## config.mk

```make
export PLATFORM = ihp-sg13g2
export DESIGN_NAME = reg_writeback_queue
export DESIGN_NICKNAME = d
export VERILOG_FILES = /design/src/rtl/reg_writeback_queue.sv
export SDC_FILE = /design/constraint.sdc
export NUM_CORES = 1
export LEC_CHECK = 0
export BUFFER_PORTS_ARGS = -buffer_cell sg13g2_buf_2
export CAP_MARGIN = 20
export CORE_MARGIN = 25
export CORE_UTILIZATION = 40
export DETAILED_ROUTE_END_ITERATION = 7
export MAX_ROUTING_LAYER = Metal4
export SLEW_MARGIN = 40
export SYNTH_ARGS = -nofsm -noshare
export SYNTH_HDL_FRONTEND = slang
export SYNTH_SLANG_ARGS = --single-unit
```

## constraint.sdc

```tcl
create_clock -name clock -period 1.4 [get_ports clock]
set_input_delay 0.14 -clock clock [delete_from_list [all_inputs] [get_ports clock]]
set_output_delay 0.14 -clock clock [all_outputs]
set_load 0.005 [all_outputs]
```

## src/rtl/reg_writeback_queue.sv

```systemverilog
// -----------------------------------------------------------------------------
// reg_writeback_queue
//
// Purpose:
//   Holds register-write requests from the execute/memory stages in a small
//   circular FIFO. The FIFO drains into the 32x32 register file write port at
//   most one entry per cycle. It also offers a combinational read bypass, so
//   operand fetch can see pending writes that have not reached the register
//   file yet.
//
// Parameters:
//   DEPTH        number of pending-write entries (power of 2, >= 2)
//
// Ports:
//   clock        single clock; all state updates on the rising edge
//   reset        asynchronous, active-high; clears every pending entry
//   in_valid     write request present
//   in_rd        destination register of the request
//   in_data      write data of the request
//   in_ready     queue can take a request this cycle (count < DEPTH)
//   K_Regwrite   register file write strobe (queue not empty)
//   rd           register file write address (head entry, 0 when empty)
//   K_write_data register file write data (head entry, 0 when empty)
//   rf_ready     register file accepts the presented write this cycle
//   rs, rt       operand-fetch read addresses
//   byp_rs_hit   a pending write exists for rs
//   byp_rt_hit   a pending write exists for rt
//   byp_rs_data  data of the youngest pending write to rs (0 on miss)
//   byp_rt_data  data of the youngest pending write to rt (0 on miss)
//   count        number of valid entries (0..DEPTH)
// -----------------------------------------------------------------------------
module reg_writeback_queue #(
  parameter int DEPTH = 4
) (
  input  logic                     clock,
  input  logic                     reset,
  input  logic                     in_valid,
  input  logic [4:0]               in_rd,
  input  logic [31:0]              in_data,
  output logic                     in_ready,
  output logic                     K_Regwrite,
  output logic [4:0]               rd,
  output logic [31:0]              K_write_data,
  input  logic                     rf_ready,
  input  logic [4:0]               rs,
  input  logic [4:0]               rt,
  output logic                     byp_rs_hit,
  output logic                     byp_rt_hit,
  output logic [31:0]              byp_rs_data,
  output logic [31:0]              byp_rt_data,
  output logic [$clog2(DEPTH):0]   count
);

  localparam int PW = $clog2(DEPTH);
  localparam int CW = PW + 1;
  localparam logic [CW-1:0] DEPTH_C = CW'(DEPTH);

  // Entry storage. The storage is not reset: an entry only matters while it
  // lies inside the [head, head+count) window, and the reset empties that
  // window.
  logic [4:0]    rd_mem_q   [DEPTH];
  logic [31:0]   data_mem_q [DEPTH];

  logic [PW-1:0] head_q, head_d;
  logic [PW-1:0] tail_q, tail_d;
  logic [CW-1:0] count_q, count_d;

  logic          push;
  logic          pop;

  // ---------------------------------------------------------------------------
  // Handshake and drain
  // ---------------------------------------------------------------------------
  // in_ready depends only on the registered count. A drain in the same cycle
  // does not free a slot for the incoming request until the next edge.
  assign in_ready   = (count_q < DEPTH_C);
  assign K_Regwrite = (count_q != '0);

  // A request to r0 completes its handshake but is never stored.
  assign push = in_valid && in_ready && (in_rd != 5'd0);
  assign pop  = K_Regwrite && rf_ready;

  assign rd           = K_Regwrite ? rd_mem_q[head_q]   : 5'd0;
  assign K_write_data = K_Regwrite ? data_mem_q[head_q] : 32'd0;
  assign count        = count_q;

  // ---------------------------------------------------------------------------
  // Pointer / occupancy next state
  // ---------------------------------------------------------------------------
  always_comb begin
    head_d  = head_q;
    tail_d  = tail_q;
    count_d = count_q;
    // Pointers wrap naturally because DEPTH is a power of two.
    if (pop) begin
      head_d = head_q + PW'(1);
    end
    if (push) begin
      tail_d = tail_q + PW'(1);
    end
    unique case ({push, pop})
      2'b10:   count_d = count_q + CW'(1);
      2'b01:   count_d = count_q - CW'(1);
      default: count_d = count_q;
    endcase
  end

  always_ff @(posedge clock or posedge reset) begin
    if (reset) begin
      head_q  <= '0;
      tail_q  <= '0;
      count_q <= '0;
    end else begin
      head_q  <= head_d;
      tail_q  <= tail_d;
      count_q <= count_d;
    end
  end

  // Entry write. push already covers the full and r0 cases, so a slot that
  // is still waiting to drain is never overwritten.
  always_ff @(posedge clock) begin
    if (push) begin
      rd_mem_q[tail_q]   <= in_rd;
      data_mem_q[tail_q] <= in_data;
    end
  end

  // ---------------------------------------------------------------------------
  // Bypass search
  // ---------------------------------------------------------------------------
  // age[gi] is the distance of slot gi from the head: 0 is the oldest entry.
  // A slot is valid when its age is below count. The head stays in the search
  // in the cycle it drains, because the search uses the registered state. A
  // request arriving in the same cycle is not in the search yet.
  logic [PW-1:0] age       [DEPTH];
  logic [DEPTH-1:0] entry_valid;
  logic [DEPTH-1:0] rs_match;
  logic [DEPTH-1:0] rt_match;

  for (genvar gi = 0; gi < DEPTH; gi++) begin : g_entry
    assign age[gi]         = PW'(gi) - head_q;
    assign entry_valid[gi] = ({1'b0, age[gi]} < count_q);
    assign rs_match[gi]    = entry_valid[gi] && (rs != 5'd0) &&
                             (rd_mem_q[gi] == rs);
    assign rt_match[gi]    = entry_valid[gi] && (rt != 5'd0) &&
                             (rd_mem_q[gi] == rt);
  end

  assign byp_rs_hit = |rs_match;
  assign byp_rt_hit = |rt_match;

  // Pick the matching entry with the largest age, which is the youngest write.
  logic [PW-1:0] rs_best_age;
  logic [PW-1:0] rt_best_age;

  always_comb begin
    byp_rs_data = 32'd0;
    byp_rt_data = 32'd0;
    rs_best_age = '0;
    rt_best_age = '0;
    for (int i = 0; i < DEPTH; i++) begin
      if (rs_match[i] && (age[i] >= rs_best_age)) begin
        rs_best_age = age[i];
        byp_rs_data = data_mem_q[i];
      end
      if (rt_match[i] && (age[i] >= rt_best_age)) begin
        rt_best_age = age[i];
        byp_rt_data = data_mem_q[i];
      end
    end
  end

endmodule

```

==> results of run 1 <==
==> area by class of cell <==
cell class / instances / area share, %
Sequential cell: 155 / 28.7
Clock buffer: 49 / 5.67
Tie cell: 148 / 4.05
Inverter: 42 / 0.896
Timing Repair Buffer: 440 / 23.6
Clock inverter: 5 / 0.103
Multi-Input combinational cell: 651 / 37.0
==> per-stage QoR <==
step	hold slack [ns]	util [%]	setup TNS, ns	power, W	cells
after floorplan	0.236	-	-7.66	0.0161	1096
after global placement	0.304	49.9	-43.30	0.0199	1372
after detailed placement	0.317	49.9	-42.51	0.0201	1372
after CTS	0.0480	56.7	-51.95	0.0261	1482
after global routing	0.0423	58.0	-62.98	0.0278	1490
final	0.0672	58.0	-50.46	0.0265	1490
==> placed cells by master, fill, tap and decap left out, drive strengths merged, types with 2 or more instances in the layout <==
master         n
buf          456
or4            2
dlygate4sd3   33
nand2         46
nand3          3
nor3          10
and4           3
tiehi        148
mux4          37
dfrbpq       155
a21oi          4
nand2b         3
xor2          30
o21ai        101
a21o           7
xnor2         16
nand4         73
mux2         244
nor2b         40
nor4           5
or2            4
inv           47
a22oi          3
a221oi         8
nor2           9
==> registers in the layout, indices dropped and copies added, names as in the netlist <==
signal	count
count	3
data_mem_q	128
head_q	2
rd_mem_q	20
tail_q	2
==> metal layers <==
| metal | up-vias | track usage [%] | wire [µm] |
|---|---|---|---|
| Metal5 | - | - | 0 |
| Metal4 | 0 | 0.268 | 1430 |
| Metal3 | 223 | 14.1 | 21700 |
| Metal2 | 4136 | 21.2 | 25200 |
| Metal1 | 4547 | - | - |
==> power breakdown <==
group / switching, W / internal [W]
clock network: 0.00159 / 0.00340
logic: 0.00427 / 0.00675
registers: 0.00143 / 0.00907
total: 0.00729 / 0.0192
==> synth_stat cells, drive strengths merged <==
library cell	instances	area share (%)
o21ai	101	4.9
nor2	9	0.35
nor4	5	0.52
buf	100	6.9
nand3	3	0.14
and2	1	0.048
nor2b	40	1.9
a21o	7	0.47
nor3	10	0.48
or3	1	0.068
a221oi	8	0.62
dfrbpq	155	40
mux2	244	24
or4	2	0.15
or2	4	0.19
xnor2	16	1.2
and4	3	0.23
nand3b	1	0.068
nand2	46	1.9
tiehi	1	0.039
nand2b	3	0.14
mux4	37	7.5
nand4	73	4.2
xor2	30	2.3
inv	42	1.2
a21oi	4	0.19
a22oi	3	0.17
==> worst register-to-register path, delay by kind of cell, from the launching register on <==
kind | cells | stage delay (ns)
and+or+nand+nor | 3 | 0.26
DFF | 1 | 0.22
buffers and inverters | 7 | 0.68
AOI/OAI and AO/OA | 1 | 0.05
==> cell families (layout without fill, tap and decap cells) <==
| kind of cell | count (synthesis) | after routing |
|---|---|---|
| AND/OR/NAND/NOR | 201 | 201 |
| AO/OA/AOI/OAI | 123 | 123 |
| multiplexers | 281 | 281 |
| flip-flops | 155 | 155 |
| other | 1 | 148 |
| XOR/XNOR | 46 | 46 |
| buffers and inverters | 142 | 536 |
==> timing repair <==
action,4_1_cts,5_1_grt
setup endpoints to repair,151,182
hold buffers,33,0
setup buffers,25,9
endpoints found under the hold margin,130,0
gates cloned,0,0
gates resized for setup,108,63
pin swaps,22,11
==> worst min path at each step <==
stage,slack (ns),cells after the start,start,endpoint
2_1_floorplan,0.24,2,in_data[0],data_mem_q[0][0]$_DFFE_PP_
3_3_place_gp,0.30,1,tail_q[0]$_DFFE_PP0P_,tail_q[0]$_DFFE_PP0P_
3_5_place_dp,0.32,1,tail_q[0]$_DFFE_PP0P_,tail_q[0]$_DFFE_PP0P_
4_1_cts,0.05,3,in_rd[2],rd_mem_q[1][2]$_DFFE_PP_
5_1_grt,0.04,3,in_rd[2],rd_mem_q[1][2]$_DFFE_PP_
6_report,0.07,3,in_rd[2],rd_mem_q[1][2]$_DFFE_PP_
==> metrics.txt, run 1 <==
synthesis-to-finish area growth=41.2%; post-route ant nets=0; Hold Crit Class=in2reg; Initial Util=41.1%; Vert. Die Dim=267 µm; clock insertion delay at the later pin of the skew report=0.37 ns; Clock Tree Buf Depth=3; Mean Syn Cell Area=19.8 µm²; PwrDens=1000 nW/µm²; Crit path required time=1.26 ns; Vias=8906; routed wire length=48.3 mm; CP dominant cell by count=buf_1; final instance area=26500 µm²; post-synthesis mux area share=31.1%; chip width=267 µm; Worst Max-Slew Pin Slew=0.257 ns; period utilization=158%; RR Endpoint=data_mem_q[0][25]$_DFFE_PP_; Setup crit end=byp_rs_data[22]; FILL cells=2352; max-fanout violation count=1; ant diodes=0; CTS tree=built; antenna violations before repair=0; sequential share of the synthesized area=40.4%; Setup WS pre-CTS=-0.544 ns; Critical path buffers and inverters=6; Final WS setup=-0.810 ns; clock slew at reported path FFs=0.03 ns; Yosys reg bits=155; share of cells above drive strength 1=27.6%; main combinational cell family by area after synthesis=multiplexers; CP Max Fanout=7; Crit Path Category=reg2out; GPL Wtd Cong=0.644; # DRC=0; worst path cell trace=buf_1 -> nor2b_1 -> or3_1 -> buf_1 -> nand4_1 -> buf_1 -> o21ai_1 -> a221oi_1 -> buf_4 -> buf_1 -> mux2_1 -> buf_2; GRT Overall Usage=12.0%; Crit path max-delay family=buffers and inverters; max-cap violations=0; final setup violating endpoints=89; H-tree depth=5; port bufs=158; Final Skew=0.00735 ns; Mapped Area=18800 µm²; failing checks=fanout limit, setup timing; Worst Setup Start Kind=register; R2R depth=11; first-pass GRT wire length=71.7 mm; Yosys warning total=1; Worst R2R Setup Slack=0.06 ns; FF+latch area=7600 µm²; Stages on worst setup path=12; vias in the first global route=9474; status=finished with violations; post-synthesis cell type count=34; Worst Setup End Kind=output port; FF-to-FF Start=count[2]$_DFFE_PP0P_; post-synthesis compound-gate area fraction=6.34%; CTS Root Cell=buf_8; Worst EP arrival=2.07 ns; Core ar.=45700 µm²; final net count=1538; Post-Synthesis Cells=949; RSZ-0062 raised after global routing=yes; Initial DRT Pass Iterations=5; post-synthesis simple-gate area fraction=10.4%; CP max stage cell=dfrbpq_2; Detail Placement HPWL=36.3 mm; Num CTS Buffers=49; fmax=452 MHz; relative slew slack=89.7%; Routed WL per cell=32.4 µm; XOR/XNOR Fraction of Synth Area=3.56%; placed cell areas=22800 µm²; initial drt markers=536; max-slew violations=0; crit path time final=2.21 ns; Setup crit start=head_q[1]$_DFFE_PP0P_; total grt overflow=0; routed vias/inst=5.98; row count=56; Leakage=1450 nW; Top Ports=159; multi-input logic area=9800 µm²; Tap Cells=0; Fin. Hold Viols=0; Peak supply drop=16900 µV; largest net degree at the start of global routing=17; Largest stage delay, worst path=0.24 ns; clock net sink count=155; die area=71100 µm²
Note: power is estimated with default switching activity, not from simulation.
==> run 2: changes to the inputs <==
CTS_CLUSTER_DIAMETER = 200   (was not set)
clock period = 2.59 ns   (was 1.4 ns; I/O delays follow)
==> metrics.txt, run 2 (same netlist as run 1, synthesis figures left out) <==
Worst Max-Slew Pin Slew=0.419 ns; Crit path max-delay family=buffers and inverters; fmax=401 MHz; vias in the first global route=8821; first-pass GRT wire length=68.9 mm; row count=56; CTS Root Cell=buf_8; CP Max Fanout=8; Fin. Hold Viols=0; clock insertion delay at the later pin of the skew report=0.38 ns; total grt overflow=0; max-fanout violation count=1; Vias=8466; placed cell areas=20900 µm²; setup_tns=0 ns; largest register by flop count=data_mem_q; CTS tree=built; Num CTS Buffers=49; Peak supply drop=16800 µV; antenna violations before repair=0; Worst Setup Start Kind=register; Core ar.=45700 µm²; Top Ports=159; final net count=1379; GRT Overall Usage=11.7%; period utilization=96.3%; status=finished with violations; clock slew at reported path FFs=0.03 ns; Largest stage delay, worst path=0.27 ns; most frequent cells in the layout=244 x mux2_1, 187 x buf_2, 152 x dfrbpq_1, 148 x tiehi, 101 x o21ai_1; Clock Tree Buf Depth=3; GPL Wtd Cong=0.626; R2R depth=9; synthesis-to-finish area growth=20.6%; max-slew violations=0; final setup violating endpoints=0; Initial DRT Pass Iterations=5; die area=71100 µm²; worst path cell trace=xor2_1 -> a221oi_1 -> nand4_1 -> buf_1 -> o21ai_1 -> a221oi_1 -> buf_2 -> buf_2 -> buf_4 -> mux2_1 -> buf_2; PwrDens=575 nW/µm²; chip width=267 µm; routed length on Metal4=1.72 mm; final instance area=22600 µm²; hold depth=3; Crit path required time=2.33 ns; port bufs=158; routed vias/inst=6.36; CP dominant cell by count=buf_2; Crit Path Category=reg2out; Metal3 WL=20.5 mm; Worst Setup End Kind=output port; routed wire length=46.4 mm; H-tree depth=5; clock net sink count=155; CP max stage cell=nand4_1; max reg flops=128; Initial Util=41.1%; Routed WL per cell=34.9 µm; relative slew slack=83.3%; commonest non-fill, non-tap cell in the layout=mux2_1; Vert. Die Dim=267 µm; DRT Metal2 WL=24.2 mm; Hold Crit Class=in2reg; Hold Slack=0.0740 ns; post-route ant nets=0; Worst EP arrival=2.24 ns; hold_buf cts=0; Detail Placement HPWL=35.2 mm; top layer used by detailed routing=Metal4; Tap Cells=0; crit path time final=2.49 ns; initial drt markers=554; Leakage=1590 nW; FILL cells=2595; Stages on worst setup path=11; # DRC=0; ant diodes=0; Critical path buffers and inverters=5; failing checks=fanout limit; Final Skew=0.0147 ns; largest net degree at the start of global routing=17; max-cap violations=0; share of cells above drive strength 1=20.4%
-- run 2: cell count changes in the layout (fill, tap and decap cells not counted), moves of 5 or more --
cell | previous run | this run
buf_4 | 19 | 11
nor2b_1 | 22 | 39
buf_8 | 94 | 38
dlygate4sd3_1 | 33 | 0
nor3_2 | 5 | 0
nor3_1 | 5 | 10
nor2b_2 | 18 | 1
buf_1 | 102 | 78
buf_16 | 50 | 16
-- run 2: through the flow --
stage | instances | utilization [%] | worst slack (ns) | total power, W
after floorplan | 1096 | - | 0.810 | 0.00870
after global placement | 1261 | 45.6 | 0.247 | 0.0102
after detailed placement | 1261 | 45.6 | 0.221 | 0.0103
after CTS | 1317 | 49.1 | 0.00207 | 0.0130
after global routing | 1331 | 49.5 | -0.0560 | 0.0137
final | 1331 | 49.5 | 0.0955 | 0.0130
-- run 2: worst reg2reg max path, delay by kind of cell (launching register included) --
kind | cells | stage delay, ns
AO/OA/AOI/OAI | 1 | 0.05
AND/OR/NAND/NOR | 3 | 0.35
flip-flops | 1 | 0.22
buffers and inverters | 5 | 0.89
-- run 2: power by group --
| group | switching, W | total (W) | internal, W |
|---|---|---|---|
| clock | 0.000845 | 0.00268 | 0.00184 |
| combinational | 0.00203 | 0.00464 | 0.00261 |
| sequential | 0.000798 | 0.00569 | 0.00490 |
| total | 0.00367 | 0.0130 | 0.00935 |
-- run 2: routing by layer --
metal / track usage (%) / vias to the layer above
Metal1: - / 4220
Metal5: - / -
Metal3: 13.3 / 262
Metal2: 21.1 / 3984
Metal4: 0.256 / 0
-- run 2: cell type report --
cell class	count	area [µm²]	share of cell area, %
Multi-Input combinational cell	651	9670	42.7
Sequential cell	155	7600	33.6
Timing Repair Buffer	281	2540	11.2
Clock buffer	49	1500	6.64
Tie cell	148	1070	4.74
Inverter	42	230	1.02
Clock inverter	5	27.2	0.120
-- run 2: final timing paths --
kind                                                     to  slack [ns]                     start
worst max-delay path                        byp_rt_data[23]         0.1  rd_mem_q[0][3]$_DFFE_PP_
worst min-delay path            data_mem_q[0][19]$_DFFE_PP_        0.07               in_data[19]
worst max register to register  data_mem_q[0][22]$_DFFE_PP_        0.93      count[2]$_DFFE_PP0P_
worst min register to register        tail_q[1]$_DFFE_PP0P_        0.32     tail_q[1]$_DFFE_PP0P_
max in group asynchronous             tail_q[1]$_DFFE_PP0P_        2.29                     reset
min in group asynchronous             head_q[0]$_DFFE_PP0P_        0.27                     reset
-- run 2: repair_timing --
item,CTS,global route
gates resized for setup,13,28
pin swaps,0,8
endpoints found under the setup margin,44,72
setup buffers,2,14
==> run 3: changes to the inputs <==
CORE_ASPECT_RATIO = 0.9   (was not set)
clock period = 2.7 ns   (was 2.59 ns; I/O delays follow)
==> metrics.txt, run 3 (same netlist as run 1, synthesis figures left out) <==
status=finished with violations; failing checks=fanout limit; Worst R2R Setup Slack=0.83 ns; antenna violations before repair=0; Stages on worst setup path=13; Hold Slack=0.0905 ns; CTS tree=built; CP max stage cell=dfrbpq_2; Final WS setup=0.150 ns; Worst Setup End Kind=output port; Core ar.=45600 µm²; largest register by flop count=data_mem_q; chip width=278 µm; largest net degree at the start of global routing=17; synthesis-to-finish area growth=20.3%; Detail Placement HPWL=35.2 mm; Crit path required time=2.43 ns; FF-to-FF Start=count[2]$_DFFE_PP0P_; Clk network pwr share=20.7%; Crit Path Category=reg2out; Clock Tree Buf Depth=3; hold_buf cts=0; vias in the first global route=8968; P_int=0.00896 W; max-slew violations=0; PwrDens=550 nW/µm²; RR Endpoint=data_mem_q[0][30]$_DFFE_PP_; Initial Util=41.2%; CTS Root Cell=buf_8; Vias=8365; clock insertion delay at the later pin of the skew report=0.37 ns; period utilization=94.4%; clock slew at reported path FFs=0.03 ns; Sw Share=27.9%; post-route ant nets=0; initial drt markers=489; sw power=0.00347 W; max-cap violations=0; Non-Filler Instances=1334; CP Max Fanout=7; GPL Wtd Cong=0.646; Comb pwr share=35.5%; routed vias/inst=6.27; max-fanout violation count=1; Routed WL per cell=34.8 µm; row count=53; routed wire length=46.4 mm; max reg flops=128; Worst EP arrival=2.28 ns; Top Ports=159; clock net sink count=155; final net count=1382; Fin. Hold Viols=0; CP dominant cell by count=buf_2; Vert. Die Dim=256 µm; Initial DRT Pass Iterations=4; Worst Max-Slew Pin Slew=0.456 ns; Setup crit end=byp_rs_data[22]; Num CTS Buffers=49; GRT Overall Usage=11.7%; Tap Cells=0; Largest stage delay, worst path=0.22 ns; H-tree depth=5; crit path time final=2.55 ns; commonest non-fill, non-tap cell in the layout=mux2_1; Setup crit start=head_q[1]$_DFFE_PP0P_; FILL cells=2611; most frequent cells in the layout=244 x mux2_1, 183 x buf_2, 153 x dfrbpq_1, 148 x tiehi, 101 x o21ai_1; die area=71100 µm²; first-pass GRT wire length=68.3 mm; share of cells above drive strength 1=19.6%; Critical path buffers and inverters=7; final setup violating endpoints=0; Inst Count DP=1266; Crit path max-delay family=buffers and inverters; port bufs=158; R2R depth=7; Hold Crit Class=in2reg; fmax=392 MHz; # DRC=0; total grt overflow=0; ant diodes=0; Worst Setup Start Kind=register; Leakage=1580 nW; Final Skew=0.00416 ns; Setup WS pre-CTS=0.258 ns; sequential share of power=43.8%; relative slew slack=81.8%; post-layout util=49.6%; worst path cell trace=buf_2 -> buf_1 -> inv_1 -> a21o_1 -> a21o_2 -> nand2_1 -> nand2_1 -> a221oi_1 -> buf_2 -> buf_2 -> buf_4 -> mux2_1 -> buf_2; Peak supply drop=8970 µV
run 3: layout make-up:
class                   instances  area [µm²]  area share [%]
flip-flops and latches        155        7600            33.6
tie cells                     148        1070            4.75
repair buffers                284        2500            11.1
clock inverters                 5        27.2           0.120
multi-input cells             651        9660            42.8
inverters                      42         230            1.02
clock buffers                  49        1500            6.66
run 3: power by group through the flow:
stage               clock network (W)  registers, W  logic (W)
floorplan                           0       0.00515    0.00320
global placement                    0       0.00544    0.00435
detailed placement                  0       0.00546    0.00438
CTS                           0.00259       0.00544    0.00443
global route                  0.00271       0.00556    0.00483
finish                        0.00257       0.00544    0.00441
run 3: layer usage:
metal	wire, µm	up-vias	GRT usage [%]
Metal5	0	-	-
Metal4	1160	0	0.0784
Metal3	21300	199	14.2
Metal2	24000	3945	20.0
Metal1	-	4221	-
run 3: worst min path at each step:
stage	cells after the start	end	startpoint
floorplan	1	tail_q[0]$_DFFE_PP0P_	tail_q[0]$_DFFE_PP0P_
global placement	1	tail_q[1]$_DFFE_PP0P_	tail_q[1]$_DFFE_PP0P_
detailed placement	1	tail_q[0]$_DFFE_PP0P_	tail_q[0]$_DFFE_PP0P_
CTS	3	data_mem_q[0][3]$_DFFE_PP_	in_data[3]
global route	3	data_mem_q[0][3]$_DFFE_PP_	in_data[3]
finish	3	data_mem_q[0][3]$_DFFE_PP_	in_data[3]
run 3: worst min-delay path: cells and delay by family:
| family | cells | cell delay [ns] |
|---|---|---|
| buffers and inverters | 1 | 0.08 |
| and+or+nand+nor | 1 | 0.04 |
| AOI/OAI and AO/OA | 1 | 0.04 |
run 3: per-stage QoR:
stage               TNS, ns  area, µm²  power [W]
floorplan                 0      19800    0.00835
global placement          0      20800    0.00979
detailed placement        0      20800    0.00984
CTS                       0      22400     0.0125
global route         -0.666      22600     0.0131
finish                    0      22600     0.0124
run 3: repair_timing:
action	in CTS	in global routing
pin swaps	2	5
gates resized for setup	12	20
setup buffers	4	10
setup endpoints to repair	57	64
